Note: the PDK is modified. The flow below ran on IHP SG13G2 with a modified .lib file, in which the cells' delays, pin capacitances and power were randomly rescaled. The results are therefore not those of the original IHP SG13G2. The other PDK files (.lef, .gds, wire RC) are unchanged.

File: src/rtl/bus_send_ctrl_pkg.sv
// Shared definitions for the bus send controller: instruction classes,
// fetch step positions and the per-class last-active-step lookup.
package bus_send_ctrl_pkg;

  // Class 0..7 come straight from the 3-bit class field; ALU is flagged by the MSB.
  typedef enum logic [3:0] {
    CLS_LD   = 4'd0,
    CLS_ST   = 4'd1,
    CLS_DATA = 4'd2,
    CLS_JMPR = 4'd3,
    CLS_JMP  = 4'd4,
    CLS_JCON = 4'd5,
    CLS_CLR  = 4'd6,
    CLS_DISP = 4'd7,
    CLS_ALU  = 4'd8
  } instr_class_e;

  // Fetch step numbers (1-based) shared by every instruction.
  localparam int STEP_FETCH_IAR = 1;
  localparam int STEP_FETCH_RAM = 2;
  localparam int STEP_FETCH_ACC = 3;
  localparam int STEP_IR_LATCH  = 2;

  // Last step that drives anything on the bus for a given class.
  function automatic int last_active_step(instr_class_e cls);
    case (cls)
      CLS_ALU, CLS_DATA, CLS_JCON: last_active_step = 6;
      CLS_LD, CLS_ST, CLS_JMP:     last_active_step = 5;
      default:                     last_active_step = 4;
    endcase
  endfunction

endpackage

File: src/rtl/bus_send_ctrl_step_ring.sv
// One-hot ring counter for the instruction sequencer. Holds while hold=1,
// otherwise advances one position per clock and returns to the first
// position after the last one or whenever wrap is requested.
module step_ring #(
  parameter int NSTEPS = 6
) (
  input  logic              clk,
  input  logic              rst,
  input  logic              hold,
  input  logic              wrap,
  output logic [NSTEPS-1:0] ring
);

  localparam logic [NSTEPS-1:0] RING_HOME = {{(NSTEPS-1){1'b0}}, 1'b1};

  // Advance, hold or wrap the one-hot position.
  always_ff @(posedge clk) begin
    if (rst) begin
      ring <= RING_HOME;
    end else if (!hold) begin
      if (wrap || ring[NSTEPS-1]) begin
        ring <= RING_HOME;
      end else begin
        ring <= ring << 1;
      end
    end
  end

endmodule

File: src/rtl/bus_send_ctrl.sv
// Bus send-enable controller: sequences the steps of each instruction and
// decides which source (bus-1, IAR, RAM, ACC or a general register) drives
// the shared bus, masking internal drivers that would fight an external one.
module bus_send_ctrl
  import bus_send_ctrl_pkg::*;
#(
  parameter  int NSTEPS    = 6,
  parameter  int NREG      = 4,
  parameter  int EARLY_END = 0,
  localparam int RW        = $clog2(NREG),
  localparam int IRW       = 4 + 2 * RW
) (
  input  logic              clk,
  input  logic              rst,
  input  logic              stall,
  input  logic [IRW-1:0]    ir,
  input  logic              ext_drive,
  output logic              o_bus1,
  output logic              o_iar,
  output logic              o_ram,
  output logic              o_acc,
  output logic [NREG-1:0]   o_reg,
  output logic [NSTEPS-1:0] step,
  output logic              instr_done,
  output logic              bus_conflict
);

  logic [IRW-1:0]  ir_q;
  instr_class_e    cls;
  logic [RW-1:0]   ra;
  logic [RW-1:0]   rb;
  logic [NREG-1:0] ra_oh;
  logic [NREG-1:0] rb_oh;
  logic            bus1_raw;
  logic            iar_raw;
  logic            ram_raw;
  logic            acc_raw;
  logic [NREG-1:0] reg_raw;
  logic            last_hit;
  logic            done_raw;
  logic            early_wrap;
  logic            active;
  logic            src_any;
  logic            conflict_now;
  logic            gate;

  step_ring #(
    .NSTEPS(NSTEPS)
  ) u_step_ring (
    .clk  (clk),
    .rst  (rst),
    .hold (stall),
    .wrap (early_wrap),
    .ring (step)
  );

  // Field extraction from the latched instruction word.
  always_comb begin
    if (ir_q[IRW-1]) begin
      cls = CLS_ALU;
    end else begin
      cls = instr_class_e'({1'b0, ir_q[IRW-2:IRW-4]});
    end
    ra = ir_q[2*RW-1:RW];
    rb = ir_q[RW-1:0];
    ra_oh = '0;
    ra_oh[ra] = 1'b1;
    rb_oh = '0;
    rb_oh[rb] = 1'b1;
  end

  // Unmasked enable decode from the current step and instruction class.
  always_comb begin
    bus1_raw = 1'b0;
    iar_raw  = 1'b0;
    ram_raw  = 1'b0;
    acc_raw  = 1'b0;
    reg_raw  = '0;
    if (step[STEP_FETCH_IAR-1]) begin
      bus1_raw = 1'b1;
      iar_raw  = 1'b1;
    end
    if (step[STEP_FETCH_RAM-1]) ram_raw = 1'b1;
    if (step[STEP_FETCH_ACC-1]) acc_raw = 1'b1;
    if (step[3]) begin
      case (cls)
        CLS_ALU, CLS_JMPR, CLS_DISP: reg_raw = rb_oh;
        CLS_LD, CLS_ST:              reg_raw = ra_oh;
        CLS_DATA, CLS_JCON: begin
          bus1_raw = 1'b1;
          iar_raw  = 1'b1;
        end
        CLS_JMP:                     iar_raw = 1'b1;
        CLS_CLR:                     bus1_raw = 1'b1;
        default: ;
      endcase
    end
    if (step[4]) begin
      case (cls)
        CLS_ALU:                    reg_raw = ra_oh;
        CLS_ST:                     reg_raw = rb_oh;
        CLS_LD, CLS_DATA, CLS_JMP:  ram_raw = 1'b1;
        CLS_JCON:                   acc_raw = 1'b1;
        default: ;
      endcase
    end
    if (step[5]) begin
      case (cls)
        CLS_ALU, CLS_DATA: acc_raw = 1'b1;
        CLS_JCON:          ram_raw = 1'b1;
        default: ;
      endcase
    end
  end

  // End-of-instruction detection; fetch steps never match since the last active step is at least 4.
  always_comb begin
    last_hit = 1'b0;
    for (int i = 0; i < NSTEPS; i++) begin
      if (step[i] && ((i + 1) == last_active_step(cls))) last_hit = 1'b1;
    end
    if (EARLY_END != 0) begin
      done_raw = last_hit;
    end else begin
      done_raw = step[NSTEPS-1];
    end
    early_wrap = (EARLY_END != 0) && last_hit;
  end

  // Output masking: stall/reset kill everything, an external driver kills internal sources.
  always_comb begin
    active       = !stall && !rst;
    src_any      = iar_raw || ram_raw || acc_raw || (|reg_raw);
    conflict_now = active && ext_drive && src_any;
    gate         = active && !ext_drive;
    o_bus1       = active && bus1_raw;
    o_iar        = gate && iar_raw;
    o_ram        = gate && ram_raw;
    o_acc        = gate && acc_raw;
    o_reg        = gate ? reg_raw : '0;
    instr_done   = active && done_raw;
  end

  // Instruction latch at the end of the IR-load step and sticky conflict flag.
  always_ff @(posedge clk) begin
    if (rst) begin
      ir_q         <= '0;
      bus_conflict <= 1'b0;
    end else begin
      if (step[STEP_IR_LATCH-1] && !stall) ir_q <= ir;
      if (conflict_now) bus_conflict <= 1'b1;
    end
  end

endmodule

File: config.mk
export PLATFORM = ihp-sg13g2
export DESIGN_NAME = bus_send_ctrl
export DESIGN_NICKNAME = d
export VERILOG_FILES = /design/src/rtl/bus_send_ctrl_pkg.sv /design/src/rtl/bus_send_ctrl_step_ring.sv /design/src/rtl/bus_send_ctrl.sv
export SDC_FILE = /design/constraint.sdc
export NUM_CORES = 1
export LEC_CHECK = 0
export ABC_AREA = 1
export BUFFER_PORTS_ARGS = -buffer_cell sg13g2_buf_1
export CAP_MARGIN = 5
export CORE_MARGIN = 30
export CORE_UTILIZATION = 25
export DETAILED_ROUTE_END_ITERATION = 10
export LIB_FILES = /design/modified/sg13g2_stdcell_typ_1p20V_25C.lib
export PLACE_DENSITY_LB_ADDON = 0.05
export SETUP_SLACK_MARGIN = 0.05
export SLEW_MARGIN = 10
export SYNTH_ARGS = -nofsm -noshare
export SYNTH_HDL_FRONTEND = slang
export SYNTH_SLANG_ARGS = --single-unit
File: constraint.sdc
create_clock -name clk -period 2.5 [get_ports clk]
set_input_delay 0.625 -clock clk [delete_from_list [all_inputs] [get_ports clk]]
set_output_delay 0.625 -clock clk [all_outputs]
set_load 0.02 [all_outputs]
File: ihp-sg13g2_excerpts/config.mk
# Excerpt of ihp-sg13g2/config.mk
# A value set with ?= is a default, which the design's own settings replace.
export DONT_USE_CELLS += \
sg13g2_lgcp_1 \
sg13g2_sighold \
sg13g2_slgcp_1 \
sg13g2_dfrbp_2
export IO_PLACER_V ?= Metal2
export IO_PLACER_H ?= Metal3
export CORE_MARGIN ?= 17.5
export PLACE_DENSITY ?= 0.65
export MIN_ROUTING_LAYER    ?= Metal2
export MAX_ROUTING_LAYER    ?= Metal5
File: ihp-sg13g2_excerpts/tech.lef
# Excerpt of ihp-sg13g2/lef/sg13g2_tech.lef
LAYER Metal2
  TYPE ROUTING ;
  DIRECTION VERTICAL ;
  PITCH 0.48 ;
  WIDTH 0.20 ;
END Metal2
LAYER Metal3
  TYPE ROUTING ;
  DIRECTION HORIZONTAL ;
  PITCH 0.42 ;
  WIDTH 0.20 ;
END Metal3
LAYER Metal4
  TYPE ROUTING ;
  DIRECTION VERTICAL ;
  PITCH 0.48 ;
  WIDTH 0.20 ;
END Metal4
LAYER Metal5
  TYPE ROUTING ;
  DIRECTION HORIZONTAL ;
  PITCH 0.42 ;
  WIDTH 0.20 ;
END Metal5
# Excerpt of ihp-sg13g2/lef/sg13g2_stdcell.lef
SITE CoreSite
  CLASS CORE ;
  SIZE 0.48 BY 3.78 ;
END CoreSite
File: ihp-sg13g2_excerpts/setRC.tcl
# Excerpt of ihp-sg13g2/setRC.tcl
# kohm/um and pF/um, for estimates until the routed wires are extracted.
set_layer_rc -layer Metal2 -resistance 2.53519E-03 -capacitance 1.69121E-04
set_layer_rc -layer Metal3 -resistance 1.54329E-03 -capacitance 1.82832E-04
set_layer_rc -layer Metal4 -resistance 6.31424E-04 -capacitance 1.66454E-04
set_layer_rc -layer Metal5 -resistance 6.84051E-04 -capacitance 8.57431E-05
set_wire_rc -signal -resistance 2.07259E-03 -capacitance 1.73072E-04
set_wire_rc -clock -resistance 2.48603E-03 -capacitance 1.44812E-04
File: ihp-sg13g2_excerpts/modified/cells.lib
/* modified .lib: these are not the original PDK's values */
/* Excerpt of the modified library that the flow read. Cells: for some kinds of gate, the type with
   the most instances after synthesis (run 1). It also covers part of the worst setup path after
   synthesis (run 1). Delay tables are given for some arcs of that path, cut to the rows and columns
   near its slews and loads. Of an arc's conditions, only those that set its delay on the path are
   kept. The other tables are samples, cut to their first index points. Everything else is left out.
   */
/* /design/modified/sg13g2_stdcell_typ_1p20V_25C.lib (modified) */
library (sg13g2_stdcell_typ_1p20V_25C) {
  delay_model : table_lookup;
  capacitive_load_unit (1,pf);
  leakage_power_unit : "1pW";
  time_unit : "1ns";
  voltage_unit : "1V";
  nom_voltage : 1.2;
  power_lut_template (POWER_7x7ds1) {
    variable_1 : input_transition_time;
    variable_2 : total_output_net_capacitance;
  }
  lu_table_template (TIMING_DELAY_7x7ds1) {
    variable_1 : input_net_transition;
    variable_2 : total_output_net_capacitance;
  }
  power_lut_template (passive_POWER_7x1ds1) {
    variable_1 : input_transition_time;
  }
  cell (sg13g2_a21oi_1) {
    area : 9.072;
    cell_leakage_power : 70.9757;
    pin (Y) {
      direction : "output";
      function : "!((A1*A2)+B1)";
      timing () {
        related_pin : "B1";
        timing_sense : negative_unate;
        timing_type : combinational;
        when : "(A1 * !A2)";
        cell_rise (TIMING_DELAY_7x7ds1) {
          index_1 ("0.0966, 0.174, 0.3294");
          index_2 ("0.001, 0.0234");
          values ( \
            "0.0700447, 0.208857", \
            "0.0863015, 0.241789", \
            "0.108232, 0.300599" \
          );
        }
      }
      internal_power () {
        related_pin : "B1";
        rise_power (POWER_7x7ds1) {
          index_1 ("0.0186, 0.0966");
          index_2 ("0.001, 0.0234, 0.039");
          values ( \
            "0.00205045, 0.00245955, 0.00242181", \
            "0.0019961, 0.00223201, 0.00227592" \
          );
        }
      }
    }
    pin (A1) {
      direction : "input";
      capacitance : 0.0039181;
    }
    pin (A2) {
      direction : "input";
      capacitance : 0.00396434;
    }
    pin (B1) {
      direction : "input";
      capacitance : 0.00374178;
    }
  }
  cell (sg13g2_and2_1) {
    area : 9.072;
    cell_leakage_power : 119.721;
    pin (X) {
      direction : "output";
      function : "(A*B)";
      timing () {
        related_pin : "A";
        timing_sense : positive_unate;
        timing_type : combinational;
        cell_rise (TIMING_DELAY_7x7ds1) {
          index_1 ("0.0186, 0.0966");
          index_2 ("0.001, 0.0234");
          values ( \
            "0.0543639, 0.110767", \
            "0.0807595, 0.137961" \
          );
        }
      }
    }
    pin (A) {
      direction : "input";
      capacitance : 0.00355958;
    }
    pin (B) {
      direction : "input";
      capacitance : 0.00355057;
    }
  }
  cell (sg13g2_buf_2) {
    area : 9.072;
    cell_leakage_power : 137.974;
    pin (X) {
      direction : "output";
      function : "A";
      timing () {
        related_pin : "A";
        timing_sense : positive_unate;
        timing_type : combinational;
        cell_fall (TIMING_DELAY_7x7ds1) {
          index_1 ("0.0186, 0.0966, 0.174");
          index_2 ("0.001, 0.0468");
          values ( \
            "0.0366286, 0.0735408", \
            "0.0583972, 0.0960894", \
            "0.0727092, 0.111544" \
          );
        }
      }
    }
    pin (A) {
      direction : "input";
      capacitance : 0.00364077;
    }
  }
  cell (sg13g2_dfrbpq_1) {
    area : 48.9888;
    cell_leakage_power : 352.256;
    pin (Q) {
      direction : "output";
      function : "IQ";
      timing () {
        related_pin : "CLK";
        timing_sense : non_unate;
        timing_type : rising_edge;
        cell_rise (TIMING_DELAY_7x7ds1) {
          index_1 ("0.0186, 0.0966, 0.174");
          index_2 ("0.001, 0.0234");
          values ( \
            "0.15006, 0.212694", \
            "0.186128, 0.249314", \
            "0.21077, 0.27384" \
          );
        }
      }
    }
    pin (CLK) {
      direction : "input";
      capacitance : 0.00279738;
      internal_power () {
        rise_power (passive_POWER_7x1ds1) {
          index_1 ("0.0186, 0.0966, 0.174");
          values ( \
            "0.0104945, 0.0101275, 0.0101526" \
          );
        }
      }
    }
    pin (D) {
      direction : "input";
      capacitance : 0.00143382;
    }
    pin (RESET_B) {
      direction : "input";
      capacitance : 0.00513753;
    }
    ff (IQ,IQN) {
      clear : "RESET_B'";
      clocked_on : "CLK";
      next_state : "D";
    }
  }
  cell (sg13g2_inv_1) {
    area : 5.4432;
    cell_leakage_power : 35.2818;
    pin (Y) {
      direction : "output";
      function : "!(A)";
    }
    pin (A) {
      direction : "input";
      capacitance : 0.00321154;
    }
  }
  cell (sg13g2_inv_2) {
    area : 7.2576;
    pin (Y) {
      direction : "output";
      function : "!(A)";
      timing () {
        related_pin : "A";
        timing_sense : negative_unate;
        timing_type : combinational;
        cell_rise (TIMING_DELAY_7x7ds1) {
          index_1 ("0.0186, 0.0966");
          index_2 ("0.001, 0.0468, 0.078");
          values ( \
            "0.0200276, 0.0944184, 0.142855", \
            "0.0377031, 0.141922, 0.192301" \
          );
        }
      }
    }
    pin (A) {
      direction : "input";
      capacitance : 0.00635587;
    }
  }
  cell (sg13g2_nand2_1) {
    area : 7.2576;
    cell_leakage_power : 39.8103;
    pin (Y) {
      direction : "output";
      function : "!(A*B)";
    }
    pin (A) {
      direction : "input";
      capacitance : 0.00406916;
    }
    pin (B) {
      direction : "input";
      capacitance : 0.00419915;
    }
  }
  cell (sg13g2_nand3_1) {
    area : 9.072;
    pin (Y) {
      direction : "output";
      function : "!(A*B*C)";
      timing () {
        related_pin : "B";
        timing_sense : negative_unate;
        timing_type : combinational;
        cell_fall (TIMING_DELAY_7x7ds1) {
          index_1 ("0.0966, 0.174");
          index_2 ("0.001, 0.0234, 0.039");
          values ( \
            "0.0745428, 0.209681, 0.297543", \
            "0.0906507, 0.239334, 0.32873" \
          );
        }
      }
    }
    pin (A) {
      direction : "input";
      capacitance : 0.00406048;
    }
    pin (B) {
      direction : "input";
      capacitance : 0.00424338;
    }
    pin (C) {
      direction : "input";
      capacitance : 0.00420063;
    }
  }
  cell (sg13g2_nor2_1) {
    area : 7.2576;
    cell_leakage_power : 48.9249;
    pin (Y) {
      direction : "output";
      function : "!(A+B)";
      timing () {
        related_pin : "A";
        timing_sense : negative_unate;
        timing_type : combinational;
        cell_rise (TIMING_DELAY_7x7ds1) {
          index_1 ("0.0186, 0.0966");
          index_2 ("0.001, 0.0234, 0.039");
          values ( \
            "0.0343973, 0.141792, 0.215411", \
            "0.0538007, 0.167313, 0.241179" \
          );
        }
      }
      internal_power () {
        related_pin : "B";
        rise_power (POWER_7x7ds1) {
          index_1 ("0.0186, 0.0966");
          index_2 ("0.001, 0.0234");
          values ( \
            "0.00294143, 0.0034916", \
            "0.00283158, 0.00315806" \
          );
        }
      }
    }
    pin (A) {
      direction : "input";
      capacitance : 0.00437858;
    }
    pin (B) {
      direction : "input";
      capacitance : 0.00420345;
    }
  }
  cell (sg13g2_o21ai_1) {
    area : 9.072;
    cell_leakage_power : 58.2544;
    pin (Y) {
      direction : "output";
      function : "!((A1+A2)*B1)";
      timing () {
        related_pin : "A1";
        timing_sense : negative_unate;
        timing_type : combinational;
        cell_rise (TIMING_DELAY_7x7ds1) {
          index_1 ("0.0186, 0.0966");
          index_2 ("0.001, 0.0234");
          values ( \
            "0.0554784, 0.18561", \
            "0.0791391, 0.212507" \
          );
        }
      }
    }
    pin (A1) {
      direction : "input";
      capacitance : 0.00455159;
    }
    pin (A2) {
      direction : "input";
      capacitance : 0.00450981;
    }
    pin (B1) {
      direction : "input";
      capacitance : 0.004333;
    }
  }
  cell (sg13g2_or2_1) {
    area : 9.072;
    cell_leakage_power : 76.9797;
    pin (X) {
      direction : "output";
      function : "(A+B)";
      timing () {
        related_pin : "A";
        timing_sense : positive_unate;
        timing_type : combinational;
        cell_rise (TIMING_DELAY_7x7ds1) {
          index_1 ("0.0186, 0.0966");
          index_2 ("0.001, 0.0234, 0.039");
          values ( \
            "0.0383294, 0.0831919, 0.112726", \
            "0.0636007, 0.108819, 0.13839" \
          );
        }
      }
    }
    pin (A) {
      direction : "input";
      capacitance : 0.0029625;
    }
    pin (B) {
      direction : "input";
      capacitance : 0.00275654;
    }
  }
  cell (sg13g2_tiehi) {
    area : 7.2576;
    cell_leakage_power : 33.0977;
    pin (L_HI) {
      direction : "output";
      function : "1";
    }
  }
}
(results with the modified .lib)
### Cells and area after synthesis (run 1), for the excerpt's cell types

Instances and area:

| cell type | number | area (um2) |
|---|---|---|
| nor2_1 | 30 | 217.7 |
| dfrbpq_1 | 15 | 734.8 |
| a21oi_1 | 15 | 136.1 |
| o21ai_1 | 15 | 136.1 |
| nand2_1 | 15 | 108.9 |
| inv_1 | 13 | 70.8 |
| nand3_1 | 5 | 45.4 |
| inv_2 | 4 | 29.0 |
| buf_2 | 2 | 18.1 |
| or2_1 | 2 | 18.1 |
| and2_1 | 1 | 9.1 |
| tiehi | 1 | 7.3 |
| other types (9) | 34 | 353.7 |
| all cells | 152 | 1885.0 |

### Worst setup path after synthesis (run 1), arc by arc

Ideal clock, no wire load.

| start of the path | value |
|---|---|
| path kind | input to output |
| arrival at the input port | 0.6250 ns |

Arc by arc:

| cell type | pins | edges | input slew (ns) | fanout | load capacitance (pF) | arc delay (ns) |
|---|---|---|---|---|---|---|
| buf_2 | A->X | fall->fall | 0.0000 | 9 | 0.0407 | 0.0632 |
| inv_2 | A->Y | fall->rise | 0.0437 | 10 | 0.0433 | 0.1034 |
| nand3_1 | B->Y | rise->fall | 0.1079 | 7 | 0.0294 | 0.2479 |
| a21oi_1 | B1->Y | fall->rise | 0.2448 | 1 | 0.0200 | 0.2424 |

| end of the path | value |
|---|---|
| arrival | 1.2819 ns |
| required time | 1.8750 ns |
| slack | 0.5931 ns |

(results with the modified .lib)
==> impl_metrics.json, run 1 <==
{
  "grt_setup_unrepaired": "no",
  "yosys-top-cells-area": "dfrbpq_1 39%, nor2_1 12%, a21oi_1 7.2%, o21ai_1 7.2%, nor3_1 6.3%",
  "hold_path_depth": 3,
  "n_antenna_cell": 0,
  "finalSetupViolCount": 0,
  "fin_util": 0.3144,
  "r2r_end": "bus_conflict",
  "ant_nets": 0,
  "area_delta_synth_final_pct": 19.83,
  "cts_made_buffers": 5,
  "placed_cell_area_um2": 2179,
  "arrival_ps": 1240,
  "finalSetupTns_ps": 0,
  "min_to": "bus_conflict",
  "leakage_nw": 175.6,
  "critPathTopFamily": "simple AND/OR/NAND/NOR gates",
  "worstSkewPairLatency_ps": 110,
  "cp_slowest_stage_delay_ps": 260,
  "slew_headroom": 0.8831,
  "drc_errors": 0,
  "drt_wl_total_mm": 4.525,
  "synth_area_leader_cell": "dfrbpq_1",
  "status": "completed",
  "synth_warnings": 1,
  "min_path_type": "reg2reg",
  "drv_fanout": 0,
  "syn-mean-instance-area_um2": 12.40,
  "grt_max_degree": 9,
  "swShare": 0.2097,
  "fp.dieW_um": 146.8,
  "finalCritPeriodShare": 0.7467,
  "busiest_layer": "Metal2",
  "worstPathMaxFanout": 7,
  "nWellTaps": 0,
  "internal-power_mw": 0.4471,
  "grt_usage": 0.03051,
  "rr_startpoint": "ir_q[5]",
  "slowest_stage": "nand3_1",
  "hold_viol": 0,
  "overflow": 0,
  "metal3_usage": 0.05144,
  "core_region_area_um2": 7185,
  "cp_num_buf_inv": 3,
  "root_buffer": "buf_4",
  "filler_cell_count": 533,
  "regToRegSetupSlack_ps": 1420,
  "crit_required_ps": 1880,
  "worstMarginPinSlew_ps": 293.2,
  "dpl.hpwl_mm": 3.927,
  "h-tree-depth": 2,
  "cts_hold_buf": 0,
  "synth_top_cell_area_share": 0.3898,
  "cts_setup_buffers": 0,
  "postLayoutCellArea_um2": 2259,
  "seq_area_frac_synth": 0.3898,
  "p_sw_mw": 0.1187,
  "worstHoldStart": "bus_conflict",
  "startpoint_type": "input pin",
  "ir_drop_mv": 1.117,
  "clk_path_buf_depth": 2,
  "wl_per_cell_um": 22.63,
  "via_count": 1017,
  "cp_common_cell": "buf_1",
  "num_rows": 22,
  "cts_resized": 0,
  "grt_use_metal2": 0.07292,
  "portBuffers": 27,
  "drt_pass1_iterations": 4,
  "slew_violations": 0,
  "fmax_mhz": 535.7,
  "cts.sinks": 15,
  "gp_congestion": 0.5133,
  "nNetsFinal": 213,
  "skew_ps": 1.614,
  "pwr-share-comb": 0.123,
  "start_util": 0.2624,
  "drv_cap": 0,
  "setup_slack_ps": 633.3,
  "powerDensity_nw_per_um2": 250.5,
  "drt_iter0_drc": 36,
  "cts_tree": "done",
  "critPathKind": "in2out",
  "placedCellCount": 194,
  "end_kind": "output port",
  "path_cells": "buf_1 -> inv_2 -> nand3_1 -> a21oi_1 -> buf_1",
  "min_period_ps": 1867,
  "grtUsagemetal4": 0,
  "drive_above_1_share": 0.1000,
  "grt_pass1_vias": 1163,
  "path_clk_slew_ps": 20,
  "p_clk_frac": 0.290,
  "detail_route.vias_per_cell": 5.085,
  "dieArea_um2": 21560,
  "syn_inst": 152,
  "die_y_um": 146.8,
  "io_pins": 28,
  "synth_area_um2": 1885,
  "seqPwrFrac": 0.586,
  "postSynthRegisterBits": 15,
  "r2r_cells": 11,
  "dp_worst_setup_slack_ps": 624.9,
  "antenna_found_initial": 0,
  "grt_pass1_wl_mm": 7.178,
  "synth.distinct_cells": 21,
  "stdcell_count": 200
}
power by group through the flow:
stage | sequential (mW) | clock [mW] | combinational [mW]
after global routing | 0.333 | 0.181 | 0.0780
final | 0.332 | 0.164 | 0.0696
after global placement | 0.334 | 0 | 0.0699
after CTS | 0.332 | 0.170 | 0.0702
after floorplan | 0.334 | 0 | 0.0508
after detailed placement | 0.334 | 0 | 0.0701
logic make-up after synthesis:
family,after synthesis,synth area share
buffers and inverters,22,0.08374
and+or+nand+nor,80,0.3552
AOI/OAI and AO/OA,34,0.1674
DFF,15,0.3898
other,1,0.003850
worst min-delay path: stages, from the launching register on:
cell and delay (ps):
dfrbpq_1 170, inv_1 40, nor2b_1 80, nor2b_1 30
placed cells by master (no fill, tap or decap):
cell / n
inv_8: 1
o21ai_1: 15
nor2_2: 4
and2_1: 1
dfrbpq_1: 15
nor2b_2: 4
inv_1: 13
nand3_1: 5
a22oi_1: 4
nor2b_1: 4
or2_1: 2
a21oi_1: 15
nor2_1: 30
buf_1: 33
nand2_2: 2
nor3_1: 13
buf_4: 5
tiehi: 15
inv_2: 4
nand2_1: 15
worst max-delay path by stage:
stage	slack [ps]	endpoint	startpoint	depth (start not counted)
2_1_floorplan	590	o_acc	rst	4
3_3_place_gp	650	o_acc	stall	5
3_5_place_dp	620	o_acc	stall	5
4_1_cts	630	o_acc	stall	5
5_1_grt	560	o_acc	stall	5
6_report	630	o_acc	stall	5
Yosys cell counts:
cell type and instances:
buf_2 2, buf_1 1, inv_8 1, inv_2 4, buf_4 1, o21ai_1 15, nand3_1 5, tiehi 1
nand2_1 15, nand2_2 2, or2_1 2, nor2b_2 4, and2_1 1, inv_1 13, dfrbpq_1 15, nor2_1 30
a22oi_1 4, nor3_1 13, nor2b_1 4, nor2_2 4, a21oi_1 15
flip-flops by register name (all words and copies together) (netlist names):
signal	flops
u_step_ring.ring	6
ir_q	8
bus_conflict	1
per-layer routing:
metal,vias to the layer above,routed length (um)
Metal1,588,-
Metal2,425,2383
Metal3,4,2101
Metal4,0,40
Metal5,-,0
per-stage QoR:
stage | hold WS [ps] | power, mW
floorplan | 315.6 | 0.3848
global placement | 340.4 | 0.4037
detailed placement | 344.1 | 0.4042
CTS | 350.9 | 0.5724
global route | 366.0 | 0.5920
finish | 342.8 | 0.5659
layout make-up:
type	count	area, um2	area share
multi-input combinational	114	985.2	0.4361
tie	15	108.9	0.04819
sequential	15	734.8	0.3253
timing repair buffer	32	232.2	0.1028
inverter	18	117.9	0.05221
clock buffer	6	79.83	0.03534
No activity file was read; power rests on OpenSTA's default activity.
==> run 2: changes to the inputs <==
Settings changed: ABC_AREA 1 to 0.
Clock period 2.5 ns to 1.56 ns, I/O delays scaled along.
(results with the modified .lib)
==> run 2 against run 1 <==
Against the previous run: wire length fell by 0.24%; count of clock-buffer cells in the layout did not move; total power rose by 54%; cell count fell by 7.0%; clock power rose by 59%; highest routed layer unchanged; critical path depth rose by 1; largest power group unchanged; sequential cell count did not move.
==> impl_metrics.json, run 2 <==
{
  "status": "completed",
  "synth_area_leader_cell": "dfrbpq_1",
  "clk_path_buf_depth": 2,
  "via_count": 1039,
  "antenna_found_initial": 0,
  "grt_usage": 0.02992,
  "cts_made_buffers": 5,
  "seq_area_frac_synth": 0.4083,
  "p_sw_mw": 0.1662,
  "nWellTaps": 0,
  "syn_inst": 134,
  "slew_headroom": 0.8497,
  "hold_viol": 0,
  "worstPathMaxFanout": 8,
  "fp.dieW_um": 144.9,
  "final_cell_mix": "38 x buf_1, 21 x nand2_1, 18 x nor2_1",
  "internal-power_mw": 0.7075,
  "path_clk_slew_ps": 20,
  "muxShareOfSynthArea": 0,
  "h-tree-depth": 2,
  "syn-mean-instance-area_um2": 13.43,
  "end_kind": "output port",
  "finalSetupTns_ps": 0,
  "synth_comb_area_leader": "simple AND/OR/NAND/NOR gates",
  "synth.most_common_cell": "nand2_1",
  "synthFlopType": "dfrbpq_1",
  "num_rows": 22,
  "reg.largest.list": "ir_q x8, u_step_ring.ring x6, bus_conflict x1",
  "grt_max_degree": 9,
  "area_delta_synth_final_pct": 22.28,
  "worstMarginPinSlew_ps": 376.8,
  "worstSkewPairLatency_ps": 110,
  "synthXorXnorAreaFrac": 0,
  "dpl.hpwl_mm": 3.711,
  "critPathKind": "reg2out",
  "swShare": 0.1902,
  "detail_route.vias_per_cell": 5.586,
  "synthSimpleGateAreaFrac": 0.3156,
  "skew_ps": 1.801,
  "nNetsFinal": 199,
  "grt_pass1_wl_mm": 7.012,
  "die_y_um": 144.9,
  "seqPwrFrac": 0.598,
  "portBuffers": 27,
  "drt_iter0_drc": 26,
  "netlist_top_cells_count": "21 x nand2_1, 18 x nor2_1, 15 x a21oi_1, 15 x dfrbpq_1, 9 x inv_1",
  "synth_warnings": 1,
  "slew_violations": 0,
  "drc_errors": 0,
  "powerDensity_nw_per_um2": 397.1,
  "core_region_area_um2": 7025,
  "n_antenna_cell": 0,
  "holdWs_ps": 323.8,
  "synth_compound_area_frac": 0.2106,
  "grt_pass1_vias": 1109,
  "arrival_ps": 1010,
  "gp_congestion": 0.4989,
  "crit_required_ps": 1170,
  "p_clk_frac": 0.298,
  "wl_per_cell_um": 24.27,
  "cts_tree": "done",
  "layout_commonest_cell": "buf_1",
  "root_buffer": "buf_4",
  "cts_hold_buf": 0,
  "synth.distinct_cells": 25,
  "overflow": 0,
  "drt_wl_total_mm": 4.514,
  "postLayoutCellArea_um2": 2201,
  "cts.sinks": 15,
  "finalSetupViolCount": 0,
  "startpoint_type": "register",
  "placed_cell_area_um2": 2103,
  "yosys-top-cells-area": "dfrbpq_1 41%, nand2_1 8.5%, a21oi_1 7.6%, nor2_1 7.3%, a22oi_1 4.2%",
  "grt_setup_unrepaired": "no",
  "leakage_nw": 173.9,
  "drt_pass1_iterations": 4,
  "drv_fanout": 0,
  "ir_drop_mv": 2.423,
  "pwr-share-comb": 0.104,
  "ant_nets": 0,
  "largest_register": "ir_q",
  "dieArea_um2": 20980,
  "synth_area_um2": 1800,
  "min_path_type": "reg2reg",
  "synth_top_cell_area_share": 0.4083,
  "postSynthRegisterBits": 15,
  "largest_reg_flops": 8,
  "io_pins": 28,
  "fmax_mhz": 713.1,
  "start_util": 0.2562,
  "min_period_ps": 1402,
  "drv_cap": 0,
  "finalCritPeriodShare": 0.8989,
  "drive_above_1_share": 0.04839
}
run 2: layout make-up:
type	instances	area, um2
fillers	505	4824
multi-input cells	103	950.7
flip-flops and latches	15	734.8
repair buffers	38	277.6
tie cells	15	108.9
clock buffers	6	79.83
inverters	9	48.99
run 2: timing repair:
| item | 4_1_cts | 5_1_grt |
|---|---|---|
| resized for setup | 0 | 1 |
| setup buffers | 0 | 2 |
| setup endpoints to repair | 0 | 2 |
run 2: power by group through the flow:
| stage | Clock (mW) | Sequential [mW] | Combinational [mW] |
|---|---|---|---|
| final | 0.261 | 0.523 | 0.0907 |
| after global routing | 0.287 | 0.524 | 0.102 |
| after CTS | 0.273 | 0.523 | 0.0912 |
| after detailed placement | 0 | 0.526 | 0.0908 |
| after global placement | 0 | 0.526 | 0.0903 |
| after floorplan | 0 | 0.525 | 0.0577 |
run 2: cells by family (layout without fill, tap and decap cells):
| logic type | after synthesis | in the layout |
|---|---|---|
| compound gates | 36 | 36 |
| buf+inv | 15 | 53 |
| flops | 15 | 15 |
| other cells | 1 | 15 |
| simple gates | 67 | 67 |
run 2: critical path, stage by stage, from the launching register on:
cell	delay [ps]
dfrbpq_1	260
nor2b_1	180
and4_1	160
a21o_2	90
a22oi_1	70
nor2_1	60
buf_1	80
run 2: through the flow:
| stage | worst slack (ps) | power (mW) | util | std cells |
|---|---|---|---|---|
| 4_1_cts | 127.8 | 0.8869 | 0.3107 | 184 |
| 3_5_place_dp | 154.8 | 0.6167 | 0.2993 | 178 |
| 6_report | 157.7 | 0.8739 | 0.3133 | 186 |
| 3_3_place_gp | 210.2 | 0.6160 | 0.2993 | 178 |
| 5_1_grt | 63.27 | 0.9134 | 0.3133 | 186 |
| 2_1_floorplan | 242.8 | 0.5831 | - | 148 |
run 2: routing by layer:
layer | track usage | wire length [um] | vias up
Metal4 | 0 | 61 | 0
Metal3 | 0.05750 | 2303 | 17
Metal2 | 0.06238 | 2149 | 456
Metal5 | 0 | 0 | -
Metal1 | - | - | 566
run 2: final timing paths:
check             depth (start not counted)      endpoint  slack, ps                start
setup / recovery                          6      o_reg[3]        160  u_step_ring.ring[4]
hold / removal                            2  bus_conflict        320         bus_conflict
setup reg to reg                          6  bus_conflict        450              ir_q[4]
hold reg to reg                           2  bus_conflict        320         bus_conflict
==> run 3: changes to the inputs <==
Settings changed: RECOVER_POWER set to 100, SKIP_CTS_REPAIR_TIMING set to 1.
(results with the modified .lib)
==> run 3 against run 2 <==
Against the previous run: core utilization about the same; largest power group unchanged; die area unchanged; critical path type unchanged; final area about the same; sequential power about the same; first-iteration DRC count unchanged; count of clock-buffer cells in the layout unchanged; fmax decreased by 0.31%; critical path depth unchanged; total power about the same; combinational power about the same.
==> impl_metrics.json, run 3 (synthesis gave the netlist of run 2 again) <==
{
  "grt_pass1_wl_mm": 7.012,
  "nWellTaps": 0,
  "crit_required_ps": 1170,
  "startpoint_type": "register",
  "slew_headroom": 0.8497,
  "grt_max_degree": 9,
  "core_region_area_um2": 7025,
  "drv_fanout": 0,
  "antenna_found_initial": 0,
  "layout_commonest_cell": "buf_1",
  "io_pins": 28,
  "portBuffers": 27,
  "worstPathMaxFanout": 8,
  "filler_cell_count": 506,
  "grt_usage": 0.02992,
  "rr_startpoint": "ir_q[4]",
  "worstHoldStart": "bus_conflict",
  "cts_made_buffers": 5,
  "grt_pass1_vias": 1109,
  "grt_setup_unrepaired": "no",
  "powerDensity_nw_per_um2": 397.2,
  "end_kind": "output port",
  "multi_input_area_um2": 950.7,
  "cts_tree": "done",
  "skew_ps": 1.800,
  "fin_util": 0.3130,
  "crit_start": "u_step_ring.ring[4]",
  "r2r_cells": 6,
  "worstMarginPinSlew_ps": 376.8,
  "finalSetupTns_ps": 0,
  "fp.dieW_um": 144.9,
  "h-tree-depth": 2,
  "path_clk_slew_ps": 20,
  "min_to": "bus_conflict",
  "min_period_ps": 1407,
  "worstSkewPairLatency_ps": 110,
  "leakage_nw": 173.9,
  "finalCritPeriodShare": 0.9017,
  "wl_per_cell_um": 24.23,
  "overflow": 0,
  "seqCellArea_um2": 734.8,
  "clk_path_buf_depth": 2,
  "root_buffer": "buf_4",
  "nNetsFinal": 199,
  "detail_route.vias_per_cell": 5.586,
  "placedCellCount": 178,
  "critPathKind": "reg2out",
  "die_y_um": 144.9,
  "finalSetupViolCount": 0,
  "status": "completed",
  "arrival_ps": 1020,
  "drc_errors": 0,
  "fmax_mhz": 710.9,
  "drive_above_1_share": 0.04301,
  "gp_congestion": 0.4989,
  "dieArea_um2": 20980,
  "largest_reg_flops": 8,
  "ant_nets": 0,
  "drv_cap": 0,
  "drt_wl_total_mm": 4.506,
  "area_delta_synth_final_pct": 22.18,
  "regToRegSetupSlack_ps": 440,
  "hold_viol": 0,
  "num_rows": 22,
  "final_cell_mix": "39 x buf_1, 21 x nand2_1, 18 x nor2_1",
  "drt_iter0_drc": 26,
  "drt_pass1_iterations": 4,
  "stdcell_count": 186,
  "ir_drop_mv": 2.423,
  "via_count": 1039,
  "min_path_type": "reg2reg",
  "cts.sinks": 15,
  "dpl.hpwl_mm": 3.711,
  "start_util": 0.2562,
  "reg.largest.list": "ir_q x8, u_step_ring.ring x6, bus_conflict x1",
  "hold_path_depth": 2,
  "r2r_end": "bus_conflict",
  "n_antenna_cell": 0,
  "largest_register": "ir_q",
  "slew_violations": 0
}
[run 3: area by class of cell]
class	count	share of cell area
inverter	9	0.02228
multi-input combinational	103	0.4323
sequential	15	0.3342
timing repair buffer	38	0.1254
tie	15	0.04951
clock buffer	6	0.03630
[run 3: how the worst max path moves through the flow]
stage               endpoint  slack, ps  cells after the start
floorplan           o_reg[3]        240                      5
global placement    o_reg[1]        210                      5
detailed placement  o_reg[1]        150                      5
CTS                 o_reg[3]        130                      6
global route        o_reg[3]         60                      6
finish              o_reg[3]        150                      6
[run 3: report_power, final]
group	internal [mW]	switching, mW
Sequential	0.510	0.0125
Clock	0.164	0.0966
Combinational	0.0336	0.0569
Total	0.707	0.166
[run 3: metrics by stage]
stage	total power, mW	setup WS, ps	instance area (um2)	hold slack [ps]
global placement	0.6160	210.2	2103	326.5
detailed placement	0.6167	154.8	2103	328.0
finish	0.8734	153.3	2199	323.8
floorplan	0.5831	242.8	1901	315.5
CTS	0.8869	127.8	2183	335.0
global route	0.9132	63.29	2199	354.5
[run 3: critical path: stages (launching register included)]
cell and delay (ps):
dfrbpq_1 260, nor2b_1 190, and4_1 160, a21o_2 90, a22oi_1 70, nor2_1 60
buf_1 80
[run 3: metal layers]
layer	part of all wire	up-vias	global-route usage	wire, um
Metal1	-	566	-	-
Metal2	0.48	454	0.06238	2154
Metal3	0.51	19	0.05750	2299
Metal4	0.012	0	0	52
Metal5	0	-	0	0
